### src/rtl/vend_pkg.sv
// Shared types and constants for the vending controller.
package vend_pkg;

   localparam int unsigned CW_DEFAULT = 9;

   localparam int unsigned C5  = 5;
   localparam int unsigned C10 = 10;
   localparam int unsigned C25 = 25;

   typedef enum logic [1:0] {
      IDLE     = 2'd0,
      DISPENSE = 2'd1,
      GAP      = 2'd2
   } state_t;

endpackage

### src/rtl/vend_edge_det.sv
// Per-bit rising-edge detector. The previous-value flops load the live
// input during reset, so a level held through reset produces no event.
//   clk, reset : clock and synchronous active-high reset
//   din        : input levels
//   rise_c     : combinational rising-edge flags (prev=0, cur=1)
module vend_edge_det #(
   parameter int unsigned W = 5
) (
   input  logic         clk,
   input  logic         reset,
   input  logic [W-1:0] din,
   output logic [W-1:0] rise_c
);

   logic [W-1:0] prev;

   // Previous-value register; preloaded with the live level in reset.
   always_ff @(posedge clk) begin
      if (reset) prev <= din;
      else       prev <= din;
   end

   assign rise_c = din & ~prev;

endmodule

### src/rtl/vend_machine.sv
// Coin-operated vending controller: accumulates 5/10/25 credit, sells at a
// programmable price and pays change/refunds one coin per pulse.
//   clk, reset                  : clock, synchronous active-high reset
//   detect_5/10/25              : coin-present levels
//   amount                      : price in cents
//   buy, return_coins           : purchase / refund request levels
//   empty_5/10/25               : dispenser tube empty flags
//   ok                          : purchase accepted pulse
//   return_5/10/25              : dispense-one-coin pulses
module vend_machine
   import vend_pkg::*;
#(
   parameter int unsigned CW = CW_DEFAULT
) (
   input  logic          clk,
   input  logic          reset,
   input  logic          detect_5,
   input  logic          detect_10,
   input  logic          detect_25,
   input  logic [CW-1:0] amount,
   input  logic          buy,
   input  logic          return_coins,
   input  logic          empty_5,
   input  logic          empty_10,
   input  logic          empty_25,
   output logic          ok,
   output logic          return_5,
   output logic          return_10,
   output logic          return_25
);

   localparam int unsigned SW = CW + 1;
   localparam logic [SW-1:0] CMAX = {1'b0, {CW{1'b1}}};

   state_t        state, state_nxt;
   logic [CW-1:0] credit, credit_nxt;
   logic [CW-1:0] change, change_nxt;
   logic          ok_nxt, r5_nxt, r10_nxt, r25_nxt;

   logic [4:0]    lvl, rise_c;
   logic          ev5_c, ev10_c, ev25_c, buy_ev_c, ret_ev_c;
   logic          can_buy_c, sel25_c, sel10_c, sel5_c;
   logic [SW-1:0] coin_sum_c, credit_base_c, credit_total_c;

   assign lvl = {return_coins, buy, detect_25, detect_10, detect_5};

   vend_edge_det #(.W(5)) u_edge (
      .clk    (clk),
      .reset  (reset),
      .din    (lvl),
      .rise_c (rise_c)
   );

   assign ev5_c    = rise_c[0];
   assign ev10_c   = rise_c[1];
   assign ev25_c   = rise_c[2];
   assign buy_ev_c = rise_c[3];
   assign ret_ev_c = rise_c[4];

   assign coin_sum_c = (ev5_c  ? SW'(C5)  : '0)
                     + (ev10_c ? SW'(C10) : '0)
                     + (ev25_c ? SW'(C25) : '0);

   assign can_buy_c = credit >= amount;

   // Greedy coin choice, largest available denomination first.
   assign sel25_c = (change >= CW'(C25)) && !empty_25;
   assign sel10_c = !sel25_c && (change >= CW'(C10)) && !empty_10;
   assign sel5_c  = !sel25_c && !sel10_c && (change >= CW'(C5)) && !empty_5;

   // State register.
   always_ff @(posedge clk) begin
      if (reset) state <= IDLE;
      else       state <= state_nxt;
   end

   // Next-state logic.
   always_comb begin
      state_nxt = state;
      unique case (state)
         IDLE: begin
            if (buy_ev_c) begin
               if (can_buy_c && (credit != amount)) state_nxt = DISPENSE;
            end else if (ret_ev_c && (credit != '0)) begin
               state_nxt = DISPENSE;
            end
         end
         DISPENSE: state_nxt = (sel25_c || sel10_c || sel5_c) ? GAP : IDLE;
         GAP:      state_nxt = (change != '0) ? DISPENSE : IDLE;
         default:  state_nxt = IDLE;
      endcase
   end

   // Output and datapath next values.
   always_comb begin
      ok_nxt        = 1'b0;
      r5_nxt        = 1'b0;
      r10_nxt       = 1'b0;
      r25_nxt       = 1'b0;
      change_nxt    = change;
      credit_base_c = SW'(credit);
      unique case (state)
         IDLE: begin
            // buy wins over a simultaneous refund request
            if (buy_ev_c) begin
               if (can_buy_c) begin
                  ok_nxt        = 1'b1;
                  change_nxt    = credit - amount;
                  credit_base_c = '0;
               end
            end else if (ret_ev_c) begin
               change_nxt    = credit;
               credit_base_c = '0;
            end
         end
         DISPENSE: begin
            if (sel25_c) begin
               r25_nxt    = 1'b1;
               change_nxt = change - CW'(C25);
            end else if (sel10_c) begin
               r10_nxt    = 1'b1;
               change_nxt = change - CW'(C10);
            end else if (sel5_c) begin
               r5_nxt     = 1'b1;
               change_nxt = change - CW'(C5);
            end else begin
               // undispensable remainder goes back to credit
               credit_base_c = SW'(credit) + SW'(change);
               change_nxt    = '0;
            end
         end
         default: ;
      endcase
      // Coins that would overflow the credit are discarded for this cycle.
      credit_total_c = credit_base_c + coin_sum_c;
      if (credit_total_c > CMAX) begin
         credit_nxt = (credit_base_c > CMAX) ? CW'(CMAX) : CW'(credit_base_c);
      end else begin
         credit_nxt = CW'(credit_total_c);
      end
   end

   // Datapath and registered outputs.
   always_ff @(posedge clk) begin
      if (reset) begin
         credit    <= '0;
         change    <= '0;
         ok        <= 1'b0;
         return_5  <= 1'b0;
         return_10 <= 1'b0;
         return_25 <= 1'b0;
      end else begin
         credit    <= credit_nxt;
         change    <= change_nxt;
         ok        <= ok_nxt;
         return_5  <= r5_nxt;
         return_10 <= r10_nxt;
         return_25 <= r25_nxt;
      end
   end

endmodule

### config.mk
export PLATFORM = ihp-sg13g2
export DESIGN_NAME = vend_machine
export DESIGN_NICKNAME = d
export VERILOG_FILES = /design/src/rtl/vend_pkg.sv /design/src/rtl/vend_edge_det.sv /design/src/rtl/vend_machine.sv
export SDC_FILE = /design/constraint.sdc
export NUM_CORES = 1
export LEC_CHECK = 0
export BUFFER_PORTS_ARGS = -buffer_cell sg13g2_buf_2
export CAP_MARGIN = 30
export CORE_ASPECT_RATIO = 0.9
export CORE_MARGIN = 30
export CORE_UTILIZATION = 45
export CTS_CLUSTER_SIZE = 8
export DETAILED_ROUTE_END_ITERATION = 10
export GPL_TIMING_DRIVEN = 0
export PLACE_DENSITY = 0.62
export SYNTH_ARGS = -nofsm -noshare
export SYNTH_HDL_FRONTEND = slang
export SYNTH_SLANG_ARGS = --single-unit
### constraint.sdc
create_clock -name clk -period 3.6 [get_ports clk]
set_input_delay 0.72 -clock clk [delete_from_list [all_inputs] [get_ports clk]]
set_output_delay 0.72 -clock clk [all_outputs]
set_load 0.01 [all_outputs]
# Word level (Yosys, flattened, before mapping)
# Index checks and enable logic that the tools add are counted.
# totals
register_bits	29
out_inout_bits	4
inputBits	19
wordCells	88
# op_classes
muxes	29
n_lt_le_gt_ge	6
n_addsub	8
n_reduce_logical	25
n_eq_ne	7
bitwise_logic	5
# op_table
operator	n
$mux 9	10
$mux 10	4
$gt 10x9->1 const B	2
$pmux 10 s2	1
$pmux 9 s2	1
$reduce_bool 9->1	2
$ne 3x3->1 const B	4
$add 10x6->10	1
$add 9x9->10	1
$ge 9x3->1 const B	1
$ge 9x4->1 const B	1
$ge 9x5->1 const B	1
$ge 9x9->1	1
$ne 9x9->1	1
$sub 9x3->9 const B	1
$sub 9x4->9 const B	1
$sub 9x5->9 const B	1
$sub 9x9->9	1
$logic_and 1x1->1	8
$mux 2	4
$add 5x5->6	1
$pmux 2 s3	1
$reduce_or 3->1	2
$add 3x4->5	1
17 further kinds	28

# Longest topological paths before layout
# Gate-level depths: netlist of run 1.
# depth
ltp_word	16
mapped_depth	18
ltp_nobuf	13

# Hierarchy
# A second synthesis of run 1 with hierarchy kept.
# unflattened
hier_cells	556
area_unflattened_um2	6594.9
# modules_own_cells
module	instances	area_per_inst_um2	cells_per_inst	seq_area_each_um2
vend_machine	1	6279.1	545	1175.7
vend_edge_det	1	315.7	11	244.9

# Least setup slack after synthesis of run 1
# Ideal clock, no wire load.
# synth_timing
path_kind	input port to flip-flop
startpoint	input amount[0]
endpoint	register credit[3]
stages	16
n_path_buf	3
setup_ns	0.138
required_ns	3.462
arrival_ns	2.737
setup_slack_ns	0.725
path_cell_list	nand2b_2 a221oi_1 nor4_1 or3_1 buf_4 a221oi_1 buf_8 a21oi_2 o21ai_1 a21oi_1 nand3b_1 nor4_2 and2_1 buf_8 nor2b_2 a221oi_1
# synth_between
elab_chain_cells	7
word_cells_on_any_way	9
classes_between	add/sub: 1; order compare: 3; mux: 5
# synth_lines
item	line	text
start, declared	vend_machine.sv:20	input logic [CW-1:0] amount,
$ge 9x9->1 *	vend_machine.sv:64	assign can_buy_c = credit >= amount;
$mux 9 *	vend_machine.sv:106	if (can_buy_c) begin
$mux 10 *	vend_machine.sv:105	if (buy_ev_c) begin
$pmux 10 s2 *	vend_machine.sv:102	unique case (state)
$add 10x6->10 or $gt 10x9->1 (tied branches)	vend_machine.sv:135, vend_machine.sv:137	
$gt 10x9->1 or $mux 9 (tied branches)	vend_machine.sv:136, vend_machine.sv:137	
$mux 9 *	vend_machine.sv:136	if (credit_total_c > CMAX) begin
end signal, assigned	vend_machine.sv:153	credit <= credit_nxt;
end, declared	vend_machine.sv:36	logic [CW-1:0] credit, credit_nxt;
# Every way passes the cells marked *; elsewhere a longest branch is shown, timed or not.
# A chain may end at the register's enable or synchronous reset.

# Worst setup path after layout of run 1
# Same ends and word-level chain as after synthesis.

==> summary.txt, run 1 <==
Final layout
  – Multi-input logic area: 4200 µm²
  – Commonest cells after routing, fill and taps aside: nand2_1 (61), o21ai_1 (52), buf_1 (48)
  – Share of post-route cells with drive strength above 1: 9.77%
  – P&R area growth vs syn: 11.5%
  – Filler Cell Count: 843
  – ANT cells: 0
  – Most common cell after layout, fill and taps aside: nand2_1
  – Design Area, Final: 6910 µm²
  – Reg area: 1420 µm²
  – Layout Nets: 622

Timing
  – Fin Clk Skew: 0.0102 ns
  – Unrepaired setup endpoints after global routing: no
  – Max Slew Vio Count: 0
  – Final Hold Fails: 0
  – Final period util: 93.4%
  – Final WS setup: 0.236 ns
  – Peak Freq: 0.297 GHz
  – Final Critical Period: 3.36 ns
  – Relative slew slack: 73.3%
  – Max-fanout violation count: 0
  – Finish-stage setup viols: 0
  – Worst-margin pin slew: 0.670 ns

Placement
  – PortBufs: 21
  – Post-DP HPWL: 12100 µm
  – Final GP Congestion: 0.495
  – Post-DP Area: 6750 µm²
  – Pre-CTS WS: -0.0301 ns

Synthesis
  – FF+latch count, synth: 29
  – Seq/Total Area, Yosys: 22.9%
  – Cell count after synthesis: 519
  – Avg Cell Area, Syn: 11.9 µm²
  – Top_reg_cell synth: dfrbpq_1
  – Synthesized area: 6190 µm²
  – Synth warn: 1
  – Synth cell types: 37

Critical path
  – CP bufs+invs: 5
  – Crit-path cells: buf_2 -> nand2b_2 -> a221oi_1 -> nor4_1 -> or3_1 -> buf_4 -> a221oi_1 -> buf_8 -> buf_1 -> o21ai_1 -> or2_1 -> o21ai_1 -> a221oi_1 -> nor4_2 -> and2_1 -> buf_8 -> nor2b_2 -> a221oi_1
  – FF-to-FF path depth: 20
  – Crit path DAT: 3.43 ns
  – R2R setup slack: 0.28 ns
  – Cell mode on critical path: a221oi_1
  – Critical setup path kind: in -> reg
  – Worst path max stage delay: 0.28 ns
  – CP endpoint kind: register
  – Top delay family on crit path: compound AO/OA/AOI/OAI gates
  – CP Launch Type: input port
  – Worst R2R Start: change[1]
  – FF-to-FF End: credit[3]
  – CP Data Required Time: 3.67 ns
  – Worst-path maximum fanout: 8
  – Crit-path slowest cell: a221oi_1

Drt
  – Routed wire length: 15200 µm
  – Remaining DRCs: 0
  – Drt via density: 6.56
  – Wirelength per Cell: 25.1 µm
  – Via count: 3963
  – First DRT Iteration DRCs: 289
  – ANT nets after route: 0
  – Drt pass-1 iters: 4

Global routing
  – Global Route Usage Sum: 6.52%
  – Metal3 usage in global routing: 9.74%
  – Gr busiest metal: Metal2
  – Routing usage on Metal2: 17.1%
  – First-pass GRT wire length: 23700 µm
  – GRT Metal4 Usage: 0.129%
  – Pin count of the biggest net entering global routing: 9
  – Vias in the first global route: 3785
  – Gr ovfl total: 0
  – Initial antenna violation count: 0

CTS
  – CTS Buffer Depth: 2
  – CTS H-tree depth: 3
  – Latest clock arrival within the worst-skew pair: 0.23 ns
  – Root buf cell: buf_4
  – TritonCTS Buffers: 9
  – CTS sink count: 29
  – CTS tree: built
  – Clk pin slew, worst setup/hold paths: 0.04 ns
  – Post-CTS sizing: 0

Hold path
  – Hold Path Sink: change[6]
  – Hold Crit Depth: 3
  – Hold path start: change[6]
  – Worst hold path type: reg -> reg

Floorplan
  – TAP cells: 0
  – Chip Width: 184 µm
  – Core Box Area: 13500 µm²
  – Row Count: 29
  – Starting Density: 45.8%
  – Top Ports: 23
  – Chip Height: 171 µm
  – Die area: 31500 µm²

Power and ir drop
  – PD cells: 187 nW/µm²
  – Maximum vdd drop: 3.28 mV
  – LEAKAGE: 438 nW

Flow run
  – Max Cap Viol: 0

Run status
  – Status: finished clean
-- cell usage after synthesis, types with 7 or more instances --
cell       n  share of area, %
nand2_1   61               7.2
o21ai_1   52               7.6
a21oi_1   46               6.7
nor2_1    43               5.0
dfrbpq_1  29                23
xnor2_1   28               6.6
inv_1     27               2.4
buf_1     24               2.8
nand2b_1  22               3.2
a22oi_1   20               3.5
a221oi_1  18               4.2
nor3_1    16               2.3
and2_1    15               2.2
nand3_1   14               2.1
nor2b_1   14               2.1
buf_2     12               1.8
a21o_1    10               2.1
or2_1     10               1.5
xor2_1     9               2.1
nor4_1     8               1.4
nand4_1    7               1.2
-- per-stage QoR --
step	hold WS [ns]	total power, mW	instances	TNS [ns]	util (%)
final	0.394	1.29	604	0	51.1
after global routing	0.425	1.37	604	0	51.1
after CTS	0.393	1.28	602	0	51.0
after detailed placement	0.381	1.09	590	-0.0710	49.9
after global placement	0.369	1.06	568	0	48.7
after floorplan	0.312	0.942	547	0	-
-- cell families after synthesis --
family	after synthesis	share of synthesized area, %
buffers and inverters	70	9.17
multiplexers	5	1.79
XOR/XNOR	37	8.67
other	1	0.117
AO/OA/AOI/OAI	148	24.6
flip-flops	29	22.9
AND/OR/NAND/NOR	229	32.7
-- layer usage --
layer / share of wire (%) / wire length [µm]
Metal3: 42 / 6360
Metal4: 7.7 / 1170
Metal5: 0.42 / 64
Metal2: 50 / 7560
-- worst min-delay path, stage by stage (launching register included) --
cell and delay (ns):
dfrbpq_1 0.17, buf_4 0.09, nand2_1 0.04, a21oi_1 0.05
-- timing repair --
action / 4_1_cts / 5_1_grt
hold buffers: 0 / 0
setup buffers: 0 / 2
endpoints found under the setup margin: 0 / 2
-- power by group --
group | internal (mW) | switching (mW)
Sequential | 0.483 | 0.0153
Clock | 0.0940 | 0.0944
Combinational | 0.236 | 0.366
-- layout make-up --
type | count | share of cell area (%)
plain buffers | 43 | 6.09
clock inverters | 3 | 0.236
clock buffers | 9 | 1.89
repair buffers | 45 | 5.28
inverters | 27 | 2.13
multi-input cells | 419 | 60.8
tie cells | 29 | 3.05
flip-flops and latches | 29 | 20.6
-- worst max-delay path by stage --
stage / slack, ns / endpoint / depth (start not counted) / startpoint
floorplan: 0.72 / credit[3] / 16 / amount[0]
global placement: 0.20 / credit[3] / 17 / amount[0]
detailed placement: -0.03 / credit[3] / 18 / amount[0]
CTS: 0.21 / credit[3] / 18 / amount[0]
global route: 0.09 / credit[1] / 18 / amount[0]
finish: 0.24 / credit[3] / 18 / amount[0]
-- state kept, by name, indices dropped and copies added (netlist names) --
name and count:
change 9, credit 9, ok 1, return_10 1, return_25 1, return_5 1, state 2, u_edge.prev 5
No activity file was read; power rests on OpenSTA's default activity.
==> inputs of run 2 (changes only) <==
CORE_UTILIZATION = 55   (was 45)
PLACE_DENSITY = 0.73   (was 0.62)
==> run 2 against run 1 <==
  * Cell area stayed put
  * Core utilization is 12 points higher
  * Die area is 12% lower
  * Fmax is 0.41% lower
  * Highest routed layer unchanged
  * Critical path depth is 2 higher
  * Hold slack worse by 0.027 ns
  * Sequential power hardly changed
  * Sequential share of layout area stayed put
  * Combinational power hardly changed
  * Clock power is 6% lower
  * Clock skew is 0.0026 ns lower
  * Register-to-register slack worse by 0.06 ns
==> summary.txt, run 2 (synthesized netlist as in run 1, its figures left out) <==
Floorplan
  – Core Box Area: 10900 µm² (-19%)
  – Chip Width: 172 µm (-6.4%)
  – Die area: 27600 µm² (-12%)
  – Top Ports: 23 (unchanged)
  – Row Count: 26 (-10%)
  – TAP cells: 0 (unchanged)
  – Chip Height: 161 µm (-6.2%)
  – Starting Density: 56.6% (+11 points)

Timing
  – Worst-margin pin slew: 0.595 ns (-0.0747 ns)
  – Max Slew Vio Count: 0 (unchanged)
  – Max-fanout violation count: 0 (unchanged)
  – Unrepaired setup endpoints after global routing: no
  – Final Critical Period: 3.38 ns (+0.0140 ns)
  – Relative slew slack: 76.3% (+3.0 points)
  – Peak Freq: 0.296 GHz (-0.41%)
  – Final Hold Fails: 0 (unchanged)
  – Fin Clk Skew: 0.00761 ns (-0.00257 ns)
  – Hold slack: 0.367 ns (-0.0269 ns)
  – Final period util: 93.8% (+0.39 points)
  – Finish-stage setup viols: 0 (unchanged)
  – Setup TNS: 0 ns (unchanged)

Critical path
  – Worst path max stage delay: 0.30 ns (+0.02 ns)
  – Worst R2R Start: change[1]
  – Worst-path maximum fanout: 8 (unchanged)
  – CP Launch Type: register
  – Crit-path slowest cell: o21ai_1
  – Crit path DAT: 3.43 ns (about the same)
  – Crit-path cells: buf_2 -> buf_1 -> o21ai_1 -> nand3_1 -> a22oi_1 -> buf_4 -> buf_1 -> and2_1 -> buf_8 -> a221oi_1 -> buf_8 -> buf_1 -> o21ai_1 -> and2_1 -> o21ai_1 -> a221oi_1 -> nor4_2 -> or2_2 -> nor2b_2 -> a221oi_1
  – Worst setup path start: change[1]
  – Critical setup path kind: reg -> reg
  – CP endpoint kind: register
  – CP Data Required Time: 3.65 ns (-0.02 ns)

Drt
  – Drt pass-1 iters: 7 (+3)
  – Remaining DRCs: 0 (unchanged)
  – Wirelength per Cell: 24.1 µm (-4.2%)
  – ANT nets after route: 0 (unchanged)
  – Via count: 3831 (-3.3%)
  – Drt via density: 6.34 (-3.3%)
  – First DRT Iteration DRCs: 277 (-4.2%)
  – Routed wire length: 14500 µm (-4.2%)

Hold path
  – Worst hold path type: reg -> reg
  – Hold path start: change[8]

Power and ir drop
  – Switching part of the total: 36.3% (-0.60 points)
  – Internal: 0.813 mW (about the same)
  – LEAKAGE: 278 nW (-37%)
  – P_sw: 0.463 mW (-2.5%)
  – PD cells: 185 nW/µm² (-0.95%)
  – Clock Power Share: 13.8% (-0.8 points)
  – Maximum vdd drop: 3.48 mV (+6.1%)
  – Sequential share of power: 39.1% (+0.4 points)
  – Gate power share: 47.1% (+0.4 points)

Final layout
  – Filler Cell Count: 628 (-26%)
  – Commonest cells after routing, fill and taps aside: nand2_1 (61), o21ai_1 (52), buf_1 (48)
  – Share of post-route cells with drive strength above 1: 9.77% (unchanged)
  – ANT cells: 0 (unchanged)
  – Reg area: 1420 µm² (unchanged)
  – Layout Nets: 622 (unchanged)
  – Most common cell after layout, fill and taps aside: nand2_1
  – P&R area growth vs syn: 11.5% (unchanged)
  – Top Registers: change (9), credit (9), u_edge.prev (5)
  – Multi-input logic area: 4200 µm² (unchanged)
  – Layout Utilization: 63.1% (+12 points)

CTS
  – TritonCTS Buffers: 9 (unchanged)
  – Hold buffer count at cts: 0 (unchanged)
  – Clk pin slew, worst setup/hold paths: 0.04 ns (about the same)
  – Root buf cell: buf_4
  – CTS H-tree depth: 3 (unchanged)
  – Post-CTS sizing: 0 (unchanged)
  – CTS sink count: 29 (unchanged)
  – CTS tree: built
  – Latest clock arrival within the worst-skew pair: 0.23 ns (about the same)
  – CTS Buffer Depth: 2 (unchanged)
  – Post-CTS Setup Inserts: 0 (unchanged)

Global routing
  – First-pass GRT wire length: 23000 µm (-2.8%)
  – Initial antenna violation count: 0 (unchanged)
  – Pin count of the biggest net entering global routing: 9 (unchanged)
  – Global Route Usage Sum: 7.23% (+0.71 points)
  – Gr ovfl total: 0 (unchanged)
  – Vias in the first global route: 3829 (+1.2%)

Placement
  – Final GP Congestion: 0.495 (about the same)
  – PortBufs: 21 (unchanged)
  – Post-DP HPWL: 11900 µm (-2.3%)

Flow run
  – Max Cap Viol: 0 (unchanged)

Run status
  – Status: finished clean
==> run 2: cell counts in the layout (fill, tap and decap cells not counted) <==
No cell type changed its count.
==> run 2: through the flow <==
stage / setup WS (ns) / power (mW) / std cells / area (µm²)
6_report: 0.222 / 1.28 / 604 / 6910
5_1_grt: 0.0173 / 1.35 / 604 / 6910
4_1_cts: 0.168 / 1.27 / 602 / 6890
3_5_place_dp: -0.0644 / 1.08 / 590 / 6750
3_3_place_gp: 0.137 / 1.05 / 568 / 6590
2_1_floorplan: 0.725 / 0.942 / 547 / 6400
==> run 2: worst paths after layout <==
kind | to | slack (ns) | cells after the start
worst max-delay path | credit[3] | 0.22 | 20
worst max register to register | credit[3] | 0.22 | 20
worst min register to register | change[8] | 0.37 | 2
worst min-delay path | change[8] | 0.37 | 2
==> run 2: power groups by stage <==
| stage | sequential, mW | combinational, mW | clock [mW] |
|---|---|---|---|
| 2_1_floorplan | 0.499 | 0.443 | 0 |
| 3_3_place_gp | 0.503 | 0.548 | 0 |
| 3_5_place_dp | 0.503 | 0.581 | 0 |
| 4_1_cts | 0.498 | 0.584 | 0.185 |
| 5_1_grt | 0.502 | 0.655 | 0.198 |
| 6_report | 0.499 | 0.601 | 0.177 |
==> run 2: layer usage <==
metal	track usage, %	vias up	routed length [µm]
Metal3	12.9	156	7120
Metal1	-	1958	-
Metal2	16.0	1708	6520
Metal5	0	-	57
Metal4	0.240	9	827
==> run 2: worst max-delay path, delay by kind of cell (launching register included) <==
family,cells,cell delay [ns]
compound gates,7,1.27
buf+inv,7,0.91
flops,1,0.20
simple gates,6,0.84
==> run 2: cell type report <==
class                      count  share of cell area, %
buffer                        43                   6.09
clock buffer                   9                   1.89
clock inverter                 3                  0.236
inverter                      27                   2.13
multi-input combinational    419                   60.8
sequential                    29                   20.6
tie                           29                   3.05
timing repair buffer          45                   5.28
==> inputs of run 3 (changes only) <==
GPL_ROUTABILITY_DRIVEN = 0   (was default)
GPL_TIMING_DRIVEN = default   (was 0)
==> run 3 against run 2 <==
  * Die area did not move
  * Cell count fell by 6.6%
  * Cell area fell by 5.8%
  * Power fell by 3.9%
  * First-iteration DRC count rose by 20%
  * Sequential share of layout area rose by 1.3 points
  * Largest cell class unchanged
  * Highest routed layer unchanged
==> summary.txt, run 3 (synthesized netlist as in run 1, its figures left out) <==
Floorplan
  – Die area: 27600 µm² (unchanged)
  – Top Ports: 23 (unchanged)
  – Chip Height: 161 µm (unchanged)
  – Row Count: 26 (unchanged)
  – Chip Width: 172 µm (unchanged)
  – Starting Density: 56.6% (unchanged)
  – Core Box Area: 10900 µm² (unchanged)
  – TAP cells: 0 (unchanged)

CTS
  – Root buf cell: buf_4
  – Post-CTS Setup Inserts: 0 (unchanged)
  – CTS H-tree depth: 3 (unchanged)
  – Latest clock arrival within the worst-skew pair: 0.23 ns (about the same)
  – CTS tree: built
  – CTS sink count: 29 (unchanged)
  – TritonCTS Buffers: 9 (unchanged)
  – Hold buffer count at cts: 0 (unchanged)
  – Clk pin slew, worst setup/hold paths: 0.04 ns (about the same)
  – CTS Buffer Depth: 2 (unchanged)
  – Post-CTS sizing: 0 (unchanged)

Timing
  – Unrepaired setup endpoints after global routing: no
  – Worst-margin pin slew: 0.416 ns (-0.179 ns)
  – Relative slew slack: 83.4% (+7.1 points)
  – Max-fanout violation count: 0 (unchanged)
  – Fin Clk Skew: 0.00801 ns (+0.000404 ns)
  – Finish-stage setup viols: 0 (unchanged)
  – Max Slew Vio Count: 0 (unchanged)
  – Peak Freq: 0.315 GHz (+6.5%)
  – Final WS setup: 0.428 ns (+0.206 ns)
  – Final Hold Fails: 0 (unchanged)
  – Setup TNS: 0 ns (unchanged)
  – Final period util: 88.1% (-5.7 points)
  – Final Critical Period: 3.17 ns (-0.206 ns)

Critical path
  – Worst R2R Start: change[6]
  – Crit-path slowest cell: nor4_2
  – CP Launch Type: input port
  – CP endpoint kind: register
  – Worst setup path start: amount[6]
  – Worst-path maximum fanout: 7 (-1)
  – CP Data Required Time: 3.68 ns (+0.03 ns)
  – Critical setup path kind: in -> reg
  – Crit path DAT: 3.26 ns (-0.17 ns)
  – Worst path max stage delay: 0.26 ns (-0.04 ns)
  – Crit-path cells: buf_2 -> nor2b_1 -> a21oi_1 -> o21ai_1 -> a21oi_1 -> a221oi_1 -> buf_1 -> buf_1 -> a21oi_1 -> or2_1 -> o21ai_1 -> a221oi_1 -> nor4_2 -> and2_1 -> nor2b_2 -> a221oi_1

Global routing
  – First-pass GRT wire length: 21000 µm (-8.8%)
  – Gr ovfl total: 0 (unchanged)
  – Pin count of the biggest net entering global routing: 9 (unchanged)
  – Global Route Usage Sum: 6.45% (-0.79 points)
  – Initial antenna violation count: 0 (unchanged)
  – Vias in the first global route: 3591 (-6.2%)

Drt
  – Routed wire length: 13300 µm (-8.6%)
  – Drt via density: 6.58 (+3.8%)
  – Via count: 3712 (-3.1%)
  – Remaining DRCs: 0 (unchanged)
  – Metal4 wire len: 651 µm (-21%)
  – First DRT Iteration DRCs: 333 (+20%)
  – Wirelength per Cell: 23.5 µm (-2.2%)
  – ANT nets after route: 0 (unchanged)
  – Metal3 WL post-DR: 6360 µm (-11%)
  – Drt pass-1 iters: 5 (-2)
  – Metal2 WL: 6190 µm (-5.1%)

Placement
  – Post-DP Area: 6360 µm² (-5.7%)
  – PortBufs: 22 (+4.8%)
  – Placed Cells: 552 (-6.4%)
  – Post-DP HPWL: 10500 µm (-11%)
  – Pre-CTS WS: 0.231 ns (+0.295 ns)

Final layout
  – P&R area growth vs syn: 5.13%
  – Most common cell after layout, fill and taps aside: nand2_1
  – Commonest cells after routing, fill and taps aside: nand2_1 (61), o21ai_1 (52), a21oi_1 (46)
  – Design Area, Final: 6510 µm² (-5.8%)
  – Final non-filler cell total: 564 (-6.6%)
  – Share of post-route cells with drive strength above 1: 7.27% (-2.5 points)
  – Layout Nets: 582 (-6.4%)
  – Top Registers: change (9), credit (9), u_edge.prev (5)
  – ANT cells: 0 (unchanged)

Hold path
  – Worst hold path type: reg -> reg
  – Hold path start: state[0]

Run status
  – Status: finished clean

Power and ir drop
  – Final Total Pwr: 1.23 mW (-3.9%)
  – Maximum vdd drop: 1.85 mV (-47%)
  – PD cells: 189 nW/µm² (+2.0%)
  – LEAKAGE: 302 nW (+8.7%)

Flow run
  – Max Cap Viol: 0 (unchanged)
[run 3: cell count changes in the layout (fill, tap and decap cells not counted), sizes merged]
cell / before / now
buf: 97 / 57
[run 3: through the flow]
| stage | util, % | hold WS, ns |
|---|---|---|
| global route | 59.5 | 0.343 |
| floorplan | - | 0.312 |
| finish | 59.5 | 0.334 |
| global placement | 58.1 | 0.320 |
| CTS | 59.5 | 0.336 |
| detailed placement | 58.1 | 0.318 |
[run 3: metal layers]
metal,track usage (%),share of wire (%)
Metal5,0.0779,0.53
Metal4,0.0960,4.9
Metal3,11.4,48
Metal2,14.5,47
[run 3: area by class of cell]
type	count	area, µm²
fillers	623	4430
multi-input cells	419	4200
tie cells	29	210
clock buffers	9	131
inverters	27	147
clock inverters	3	16.3
flip-flops and latches	29	1420
repair buffers	48	388
[run 3: path summary, 6_finish.rpt]
check,endpoint,slack (ns),cells past startpoint
hold reg to reg,ok,0.33,1
setup reg to reg,credit[2],0.58,15
setup / recovery,credit[2],0.43,16
hold / removal,ok,0.33,1
[run 3: worst max-delay path, delay by kind of cell]
family | cells | cell delay, ns
AND/OR/NAND/NOR | 5 | 0.87
buffers and inverters | 3 | 0.43
AO/OA/AOI/OAI | 8 | 1.22
[run 3: report_power, final]
| group | switching [mW] | internal [mW] |
|---|---|---|
| Clock | 0.0901 | 0.0938 |
| Sequential | 0.0406 | 0.484 |
| Combinational | 0.321 | 0.198 |
| Total | 0.451 | 0.776 |
